**config.mk**
```make
export PLATFORM = asap7
export DESIGN_NAME = bitty_fetch_unit
export DESIGN_NICKNAME = d
export VERILOG_FILES = /design/src/rtl/bitty_fetch_pkg.sv /design/src/rtl/bitty_watchdog.sv /design/src/rtl/bitty_fetch_unit.sv
export SDC_FILE = /design/constraint.sdc
export NUM_CORES = 1
export LEC_CHECK = 0
export ABC_AREA = 1
export BUFFER_PORTS_ARGS = -buffer_cell BUFx2_ASAP7_75t_R
export CAP_MARGIN = 30
export CORE_AREA = 0.5 0.5 8.6 11.9
export CORNER = BC
export DETAILED_ROUTE_END_ITERATION = 16
export DIE_AREA = 0 0 9.1 12.4
export GPL_ROUTABILITY_DRIVEN = 0
export HOLD_SLACK_MARGIN = 10.0
export PLACE_DENSITY_LB_ADDON = 0.15
export SETUP_SLACK_MARGIN = 10.0
export SLEW_MARGIN = 20
export SYNTH_ARGS = -nofsm -noshare
export SYNTH_HDL_FRONTEND = slang
export SYNTH_SLANG_ARGS = --single-unit
```
**constraint.sdc**
```tcl
# times in ps, capacitances in fF
create_clock -name clk -period 490 [get_ports clk]
set_clock_uncertainty 10 [all_clocks]
set_input_delay 98 -clock clk [delete_from_list [all_inputs] [get_ports clk]]
set_output_delay 98 -clock clk [all_outputs]
set_load 3 [all_outputs]
```
**src/rtl/bitty_fetch_pkg.sv**
```systemverilog
// Shared types for the bitty instruction fetch unit.
// FSM encoding and instruction width.
package bitty_fetch_pkg;

  localparam int INSTR_W = 16;

  typedef enum logic [2:0] {
    IDLE     = 3'd0,
    FETCH    = 3'd1,
    WAIT_MEM = 3'd2,
    ISSUE    = 3'd3,
    EXEC     = 3'd4,
    HALT     = 3'd5
  } state_t;

endpackage

```
**src/rtl/bitty_watchdog.sv**
```systemverilog
// Saturating watchdog counter for the EXEC phase.
// expired flags the cycle whose increment reaches all-ones.
module bitty_watchdog #(
  parameter int W = 8
) (
  input  logic clk,
  input  logic reset,
  input  logic clr,
  input  logic en,
  output logic expired
);

  localparam logic [W-1:0] ONES = '1;
  localparam logic [W-1:0] LAST = {{(W-1){1'b1}}, 1'b0};

  logic [W-1:0] cnt;

  always_ff @(posedge clk) begin
    if (reset || clr)
      cnt <= '0;
    else if (en && cnt != ONES)
      cnt <= cnt + 1'b1;
  end

  assign expired = en && (cnt == LAST);

endmodule

```
**src/rtl/bitty_fetch_unit.sv**
```systemverilog
// Fetch/sequencer feeding bitty_core: fetch, wait, issue, execute.
// All outputs are flops loaded from the next-state decode.
module bitty_fetch_unit
  import bitty_fetch_pkg::*;
#(
  parameter int ADDR_W    = 8,
  parameter int TIMEOUT_W = 8
) (
  input  logic               clk,
  input  logic               reset,
  input  logic               start,
  input  logic [ADDR_W-1:0]  start_addr,
  input  logic [ADDR_W-1:0]  stop_addr,
  output logic               mem_rd_en,
  output logic [ADDR_W-1:0]  mem_addr,
  input  logic [INSTR_W-1:0] mem_rdata,
  output logic               core_run,
  output logic [INSTR_W-1:0] core_instruction,
  input  logic               core_done,
  output logic [ADDR_W-1:0]  pc,
  output logic               busy,
  output logic               halted,
  output logic               timeout
);

  state_t            state;
  state_t            state_n;
  logic [ADDR_W-1:0] stop_q;
  logic              wd_expired;
  logic              take_start;
  logic              at_stop;

  assign take_start = start && (state == IDLE || state == HALT);
  assign at_stop    = (pc == stop_q);
  assign mem_addr   = pc;

  bitty_watchdog #(
    .W (TIMEOUT_W)
  ) u_wd (
    .clk     (clk),
    .reset   (reset),
    .clr     (state == ISSUE),
    .en      (state == EXEC),
    .expired (wd_expired)
  );

  always_ff @(posedge clk) begin
    if (reset)
      state <= IDLE;
    else
      state <= state_n;
  end

  always_comb begin
    state_n = state;
    unique case (state)
      IDLE,
      HALT: if (take_start) state_n = FETCH;
      FETCH:    state_n = WAIT_MEM;
      WAIT_MEM: state_n = ISSUE;
      ISSUE:    state_n = EXEC;
      EXEC: begin
        if (core_done)
          state_n = at_stop ? HALT : FETCH;
        else if (wd_expired)
          state_n = HALT;
      end
      default:  state_n = IDLE;
    endcase
  end

  always_ff @(posedge clk) begin
    if (reset) begin
      pc               <= '0;
      stop_q           <= '0;
      core_instruction <= '0;
      timeout          <= 1'b0;
      mem_rd_en        <= 1'b0;
      core_run         <= 1'b0;
      busy             <= 1'b0;
      halted           <= 1'b0;
    end else begin
      mem_rd_en <= (state_n == FETCH);
      core_run  <= (state_n == ISSUE);
      busy      <= !(state_n == IDLE || state_n == HALT);
      halted    <= (state_n == HALT);
      if (take_start) begin
        pc      <= start_addr;
        stop_q  <= stop_addr;
        timeout <= 1'b0;
      end
      if (state == WAIT_MEM)
        core_instruction <= mem_rdata;
      if (state == EXEC && core_done && !at_stop)
        pc <= pc + 1'b1;
      // done takes priority over a coinciding expiry
      if (state == EXEC && !core_done && wd_expired)
        timeout <= 1'b1;
    end
  end

endmodule

```
==> results of run 1 <==
[power by group through the flow]
stage | clock (mW) | combinational (mW) | sequential, mW
after CTS | 0.111 | 0.139 | 0.183
after detailed placement | 0 | 0.139 | 0.189
after global routing | 0.115 | 0.145 | 0.184
after global placement | 0 | 0.138 | 0.189
final | 0.109 | 0.138 | 0.183
after floorplan | 0 | 0.119 | 0.186
[metrics by stage]
step / util / power, mW / cells
after global routing: 0.509 / 0.445 / 458
after CTS: 0.509 / 0.434 / 458
after global placement: 0.497 / 0.327 / 450
after floorplan: - / 0.305 / 315
final: 0.509 / 0.431 / 458
after detailed placement: 0.497 / 0.328 / 450
[state kept, by name, indices dropped and copies added (netlist names)]
signal,count
state,3
u_wd.cnt,8
core_instruction,16
mem_addr,8
core_run,1
stop_q,8
timeout,1
halted,1
busy,1
mem_rd_en,1
[layout make-up]
cell class,instances,area (sq um),area share
Multi-Input combinational cell,198,21.5,0.462
Sequential cell,48,14.0,0.301
Timing Repair Buffer,72,5.25,0.113
Tap cell,84,2.45,0.0527
Inverter,48,2.16,0.0464
Clock buffer,6,0.948,0.0204
Clock inverter,2,0.190,0.00408
[kinds of logic after synthesis]
logic type / after synthesis / share of synthesized area
simple gates: 92 / 0.226
compound gates: 88 / 0.245
flops: 48 / 0.355
buf+inv: 69 / 0.0992
xor+xnor: 18 / 0.0744
[Yosys cell counts, types with 5 or more instances]
master                 n
AOI21x1_ASAP7_75t_R   21
OAI21x1_ASAP7_75t_R   15
BUFx2_ASAP7_75t_R     16
AND3x1_ASAP7_75t_R     5
XOR2x2_ASAP7_75t_R    10
OA211x2_ASAP7_75t_R    8
NOR2x1_ASAP7_75t_R    27
NAND2x1_ASAP7_75t_R   35
AO21x1_ASAP7_75t_R     6
XNOR2x2_ASAP7_75t_R    5
OA21x2_ASAP7_75t_R    36
DFFHQNx1_ASAP7_75t_R  48
AND2x2_ASAP7_75t_R     8
INVx1_ASAP7_75t_R     45
[worst max-delay path: stages (launching register included)]
cell	delay (ps)
DFFHQNx1_ASAP7_75t_R	53
INVx2_ASAP7_75t_R	13
NAND2x2_ASAP7_75t_R	13
NOR2x2_ASAP7_75t_R	10
OAI21x1_ASAP7_75t_R	74
INVx3_ASAP7_75t_R	24
AOI21x1_ASAP7_75t_R	38
NAND2x1_ASAP7_75t_R	13
AOI21x1_ASAP7_75t_R	9
[per-layer routing]
metal / vias to the layer above / routed length [um]
M1: 1103 / -
M3: 116 / 322
M2: 1335 / 262
M5: 0 / 20
M7: - / 0
M6: 0 / 0
M4: 34 / 55
[final timing paths]
kind	depth (start not counted)	slack, ps	endpoint
max	8	217	mem_addr[6]
min	1	30	u_wd.cnt[7]
min reg2reg	1	30	u_wd.cnt[7]
max reg2reg	8	217	mem_addr[6]
==> summary by stage, run 1 <==
Status
The run finished with clean final reports.

Floorplan
The number of rows created at floorplan is 42. For this design the top-level I/O count stands at 73. In this run the standard cell core region covers approximately 91 sq um. The die outline width is 9.10 um. In this run the vertical extent of the chip is 12.4 um.

The initial cell density of the core is 0.432. The overall die area is 113 sq um.

Synthesis
The cell type with the highest aggregate area in the netlist is DFFHQNx1_ASAP7_75t_R. The cell area after synthesis is slightly below 40 sq um. Of the synthesized area, sequential elements account for 0.355.

The most instantiated flip-flop cell in the synthesis netlist is DFFHQNx1_ASAP7_75t_R. In the post-synthesis netlist, the biggest area contributors are DFFHQNx1_ASAP7_75t_R 36%, OA21x2_ASAP7_75t_R 9.3%, NAND2x1_ASAP7_75t_R 7.8%, AOI21x1_ASAP7_75t_R 6.2%, NOR2x1_ASAP7_75t_R 6.0%. The average cell area after synthesis is around 0.13 sq um. Counting flops with an async set or reset pin after synthesis yields a share of 0. The portion of synthesized cell area occupied by the leading cell type is 0.355.

The synthesized flop and latch total is between 40 and 50. The number of instances in the synthesized netlist is 315. Synthesis instantiated 30 different standard cells from the library. For this run, the number of Yosys warnings is 1. The net count after synthesis is 351.

Cells and area
In the final layout, the share of cells above drive strength 1 is 0.417. Compared with the post-synthesis result, the final layout area differs by 18.0%. At the end of the flow, the number of nets in the layout was just over 400. After filler insertion, the fill cell instance count of the layout stands at 518. The repair_antennas step left the layout with diodes totalling 0. The most common library cell in the layout ignoring fill and taps is BUFx2_ASAP7_75t_R. With fillers left out, the area of the finished cells amounts to about 46 sq um. The top cell types in the final layout, fill and taps aside, are 72 x BUFx2_ASAP7_75t_R, 48 x DFFHQNx1_ASAP7_75t_R, 45 x INVx1_ASAP7_75t_R.

Timing
The worst path meets setup with 217 ps of slack. Setup repair after global routing left no endpoint under its margin. At the pin with the least slew margin, the transition time is 172 ps. The total count of hold-check failures in the final report came to 0. The worst hold margin is 29.8 ps. Setup violations remaining at the end of the flow were counted as 0. The count of final max-slew check failures was 0.

The relative slew slack is 0.462. After routing, the total negative slack on setup checks comes to 0 ps. The clock period could shrink to 273 ps. In the finished design, the share of the clock period the worst path needs comes to 0.557. Static timing analysis puts the maximum clock frequency at 3660 MHz.

Drt
The via-per-instance ratio is 5.65. The number of violations reported at the end of detailed-routing iteration 0 is 9. The total via count in the routed design is 2588. The number of routed nets with antenna violations is 0.

The DRC violation count after routing is 0. After detailed routing, the average wire length per cell comes to around 1.4 um. Summed over all layers, the routed wires come to roughly 660 um. The first detailed-routing pass ran for 2 iterations.

Global route
In the global route stage, M3 resource usage came out at 0.159. Entering global routing, the biggest net connects 28 pins. The first global-routing pass estimated 1.13 mm of wire. The combined global-route utilization of all metal layers is 0.0789.

After global routing, the most crowded layer is M2. In the global route stage, M2 resource usage came out at 0.172. The total overflow left after global routing is 0. The via count of the first global-routing pass came to 2606. For this run, global-route usage on M4 was measured as 0.0296.

Worst setup path
The maximum fanout count along the critical path is 25. The first element of the critical path is state[2]. At the worst endpoint, the required time is 512 ps.

The endpoint arrival time on the critical path is 295 ps. The startpoint identified for the worst register-to-register timing path is state[2]. The kind of capture point of the worst setup path is a flop. The critical path is of the flop to flop type. STA classifies the critical path startpoint as a flop.

Clock network
The number of buffers added by the clock tree synthesis step is 5. After clock tree synthesis, the setup repair step added 0 buffers. The CTS root buffer is BUFx4_ASAP7_75t_R.

The number of H-tree levels is 2. The insertion delay of the later-clocked pin in the worst-skew pair is 45 ps. TritonCTS built the clock tree.

The deepest clock path buffer count is 2. The post-cts gate resize count is 0. The CTS clock-pin slew for the worst setup and hold paths is 24 ps. In this run, post-CTS hold repair placed 0 buffers. The number of clock sinks is 48.

Worst hold path
The launch instance of the worst min-delay path is u_wd.cnt[7]. The tightest min-delay check is of the flop to flop type.

Placed design
The post-place instance area is 45.3 sq um. The detailed placer's ending HPWL is 523 um. The number of I/O port buffers is 72. The worst-case setup slack after placement is 201 ps.

Pwr
The cell leakage power is 28.7 nW. Of the total power, the clock network draws 0.254. The internal power of the cells totals 0.289 mW.

Of the total power, the share spent switching nets is 0.328. The maximum vdd drop is 3170 uV. The share of total power dissipated in combinational logic is 0.321. Summed over all nets, the switching power comes to 0.141 mW.

Of the total power, registers draw 0.425. The total power divided by cell area is 9260 mW/mm^2.

Flow run
The tool flagged a number of max-cap violations equal to 0.
Note: power is estimated with default switching activity, not from simulation.
==> inputs of run 2 (changes only) <==
ABC_AREA = 0   (was 1)
CORE_AREA = 0.5 0.5 8 11.2   (was 0.5 0.5 8.6 11.9)
DIE_AREA = 0 0 8.5 11.7   (was 0 0 9.1 12.4)
clock period = 250 ps   (was 490 ps; I/O delays follow)
==> run 2 against run 1 <==
Area after synthesis fell by 13%. Largest cell class unchanged. Critical endpoint is now busy. Synthesized cell count fell by 15%. Via count fell by 1.9%. Worst setup slack got worse by 190 ps.
==> summary by stage, run 2 <==
Worst setup path
The endpoint arrival time on the critical path is 245 ps (was 295 ps). The required time of the critical path is 271 ps (was 512 ps). The category of the worst setup path launch point was a flop (unchanged). The category of the critical setup timing path is flop to flop (unchanged).

The minimum setup slack among reg-to-reg paths is 26 ps (was 217 ps). The maximum fanout count along the critical path is 6 (was 25). The kind of capture point of the worst setup path was a flop (unchanged).

Pwr
The fraction of power spent switching nets is 0.319 (was 0.328). The internal power was 0.652 mW (was 0.289 mW). The net load switching power is 0.306 mW (was 0.141 mW). The register share of total power is 0.417 (was 0.425). The maximum vdd drop is 4900 uV (was 3170 uV). The portion of total power attributed to the clock network was 0.213 (was 0.254). The relative contribution of combinational cells to total power was 0.369 (was 0.321).

The total power is 0.957 mW (was 0.431 mW). The cell leakage power is 26.5 nW (was 28.7 nW). The total power divided by cell area was 22600 mW/mm^2 (was 9260 mW/mm^2).

Placed design
The placed cell count is 407 (was 450). The detailed placer's ending HPWL came to 511 um (was 523 um). The number of I/O port buffers was 72 (unchanged).

Synthesis
The synthesized flop and latch total is 48 (unchanged). The sequential element share of the synthesized area is 0.406 (was 0.355). The async set or reset register ratio after synthesis is 0 (unchanged). The cell with the most instances after synthesis was DFFHQNx1_ASAP7_75t_R (unchanged). The most instantiated flip-flop cell in the synthesis netlist is DFFHQNx1_ASAP7_75t_R (unchanged). The portion of synthesized cell area occupied by the leading cell type is 0.406 (was 0.355). The cell area after synthesis is 34.5 sq um (was 39.4 sq um). The distinct cell type count of the synthesized netlist came to 32 (was 30). The total number of yosys warnings is 1 (unchanged). Largest cells by area after synthesis: DFFHQNx1_ASAP7_75t_R 41%, OA211x2_ASAP7_75t_R 9.8%, OR2x2_ASAP7_75t_R 5.6%, INVx1_ASAP7_75t_R 5.1%, NAND2x1_ASAP7_75t_R 3.8% (was DFFHQNx1_ASAP7_75t_R 36%, OA21x2_ASAP7_75t_R 9.3%, NAND2x1_ASAP7_75t_R 7.8%, AOI21x1_ASAP7_75t_R 6.2%, NOR2x1_ASAP7_75t_R 6.0%). The cell type with the highest aggregate area in the netlist is DFFHQNx1_ASAP7_75t_R (unchanged). The net count after synthesis is 304 (was 351). Most used standard cells in the synthesized netlist: 48 x DFFHQNx1_ASAP7_75t_R, 40 x INVx1_ASAP7_75t_R, 29 x OA211x2_ASAP7_75t_R (was 48 x DFFHQNx1_ASAP7_75t_R, 45 x INVx1_ASAP7_75t_R, 36 x OA21x2_ASAP7_75t_R). The average cell area after synthesis is 0.129 sq um (was 0.125 sq um). The number of instances in the synthesized netlist is 268 (was 315).

Drt
The number of violations reported at the end of detailed-routing iteration 0 came to 71 (was 9). The first-pass iteration count of the detailed router is 3 (was 2). The number of routed nets with antenna violations is 0 (unchanged). The routed wire length on M3 is 342 um (was 322 um). The final wirelength is 662 um (was 661 um). The total via count in the routed design came to 2538 (was 2588). The DRC violation count after routing is 0 (unchanged).

The total M4 wirelength after detailed routing was 52 um (was 55 um). The detailed-routing wirelength on M2 was 231 um (was 262 um). The routed length per placed instance was 1.60 um (was 1.44 um). The via-per-instance ratio is 6.12 (was 5.65).

Timing
The post-route clock period utilization is 0.895 (was 0.557). The count of final setup violators came to 0 (unchanged). The time the worst path needs with I/O delays and setup is 224 ps (was 273 ps).

The final setup TNS was 0 ps (unchanged). The worst hold margin is 13.9 ps (was 29.8 ps). The highest attainable clock frequency was 4470 MHz (was 3660 MHz). The count of final max-slew check failures is 0 (unchanged).

The relative slew slack is 0.846 (was 0.462). The total count of hold-check failures in the final report is 0 (unchanged). The pin slew with the least headroom to its limit is 49.3 ps (was 172 ps). Unrepaired setup endpoints after global routing: no (unchanged).

Clock network
The number of H-tree levels is 2 (unchanged). The CTS clock-pin slew for the worst setup and hold paths is 32 ps (was 24 ps). The insertion delay of the later-clocked pin in the worst-skew pair is 42 ps (was 45 ps). The deepest clock path buffer count is 2 (unchanged). The post-cts gate resize count is 0 (unchanged). The CTS root buffer is BUFx2_ASAP7_75t_R (was BUFx4_ASAP7_75t_R).

The number of buffers added by the clock tree synthesis step is 5 (unchanged). The CTS tree was done (unchanged). The number of clock sinks was 48 (unchanged).

Cells and area
The area overhead of the layout relative to synthesis came to 22.8% (was 18.0%). The register with the highest flop count is core_instruction (unchanged). The share of cells above drive strength 1 came to 0.513 (was 0.417). The number of cells in the finished layout apart from fillers was 415 (was 458). The number of antenna cells inserted is 0 (unchanged). The final net count came to 373 (was 409). The flip-flop count of the largest register, all copies and words added is 16 (unchanged). Commonest non-fill, non-tap cells in the layout: 78 x BUFx2_ASAP7_75t_R, 48 x DFFHQNx1_ASAP7_75t_R, 40 x INVx1_ASAP7_75t_R (was 72 x BUFx2_ASAP7_75t_R, 48 x DFFHQNx1_ASAP7_75t_R, 45 x INVx1_ASAP7_75t_R). The most common library cell in the layout ignoring fill and taps was BUFx2_ASAP7_75t_R (unchanged).

Floorplan
The die extent in y was 11.7 um (was 12.4 um). The die outline width is 8.50 um (was 9.10 um). The overall die area was 99.5 sq um (was 113 sq um). The number of rows created at floorplan is 39 (was 42). The initial cell density of the core is 0.439 (was 0.432). The floorplan core area is 78.5 sq um (was 91.2 sq um). The total I/O pin count was 73 (unchanged).

Status
Run status: completed (unchanged).

Global route
The largest net degree at the start of global routing was 20 (was 28). The combined global-route utilization of all metal layers was 0.0865 (was 0.0789). The remaining global-route overflow was 0 (unchanged). The wire length of the first global-routing pass is 1.06 mm (was 1.13 mm). The via count of the first global-routing pass was 2469 (was 2606).

Worst hold path
The type of the most critical hold path is input pin to flop (was flop to flop).

Flow run
The max-cap check violation count is 0 (unchanged).
run 2: changes by cell type after synthesis, sizes merged, moves of 4 or more:
cell / before / now
OA211: 8 / 29
NAND2: 37 / 15
AOI21: 21 / 4
OR3: 1 / 8
AND3: 6 / 10
OA21: 36 / 9
OAI21: 15 / 3
AO221: 0 / 4
OR2: 1 / 22
INV: 48 / 44
NOR2: 29 / 10
AO32: 0 / 4
NOR3: 4 / 0
XNOR2: 8 / 4
run 2: what timing repair did:
| action | 4_1_cts | 5_1_grt |
|---|---|---|
| hold buffers | 0 | 1 |
| setup buffers | 0 | 0 |
| endpoints found under the hold margin | 0 | 1 |
run 2: power by group through the flow:
| stage | registers (mW) | clock network, mW | logic, mW |
|---|---|---|---|
| after floorplan | 0.408 | 0 | 0.280 |
| after global placement | 0.411 | 0 | 0.353 |
| after detailed placement | 0.412 | 0 | 0.354 |
| after CTS | 0.400 | 0.208 | 0.356 |
| after global routing | 0.403 | 0.215 | 0.371 |
| final | 0.399 | 0.204 | 0.354 |
run 2: worst max-delay path, cell delays in order, from the launching register on:
cell and delay, ps:
DFFHQNx1_ASAP7_75t_R 56, XOR2x2_ASAP7_75t_R 27, AO221x1_ASAP7_75t_R 22, OR4x1_ASAP7_75t_R 37
OA211x2_ASAP7_75t_R 31, XOR2x2_ASAP7_75t_R 22, AOI21x1_ASAP7_75t_R 8
run 2: path summary, 6_finish.rpt:
| path | depth (start not counted) | startpoint | to |
|---|---|---|---|
| setup / recovery | 6 | mem_addr[2] | busy |
| hold / removal | 2 | reset | mem_addr[3] |
| setup reg to reg | 6 | mem_addr[2] | busy |
| hold reg to reg | 1 | mem_addr[1] | mem_addr[1] |
run 2: metal layers:
metal | global-route usage | share of wire
M2 | 0.169 | 0.35
M3 | 0.186 | 0.52
M4 | 0.0321 | 0.079
M5 | 0.0346 | 0.054
M6 | 0 | 0
M7 | 0 | 0
run 2: cells by family after synthesis:
family | count (synthesis) | synth area share
simple gates | 81 | 0.215
compound gates | 65 | 0.227
buf+inv | 63 | 0.100
flops | 48 | 0.406
xor+xnor | 11 | 0.0512
run 2: area by class of cell:
class | count | area (sq um)
Timing Repair Buffer | 81 | 6.02
Multi-Input combinational cell | 157 | 17.0
Fill cell | 444 | 36.2
Inverter | 44 | 1.98
Clock buffer | 7 | 1.04
Sequential cell | 48 | 14.0
Tap cell | 78 | 2.27
run 2: metrics by stage:
step | setup slack [ps] | util | area (sq um)
2_1_floorplan | 34.0 | - | 34.5
3_3_place_gp | 32.9 | 0.525 | 41.2
3_5_place_dp | 30.8 | 0.525 | 41.2
4_1_cts | 27.0 | 0.538 | 42.2
5_1_grt | 23.9 | 0.539 | 42.3
6_report | 26.3 | 0.539 | 42.3
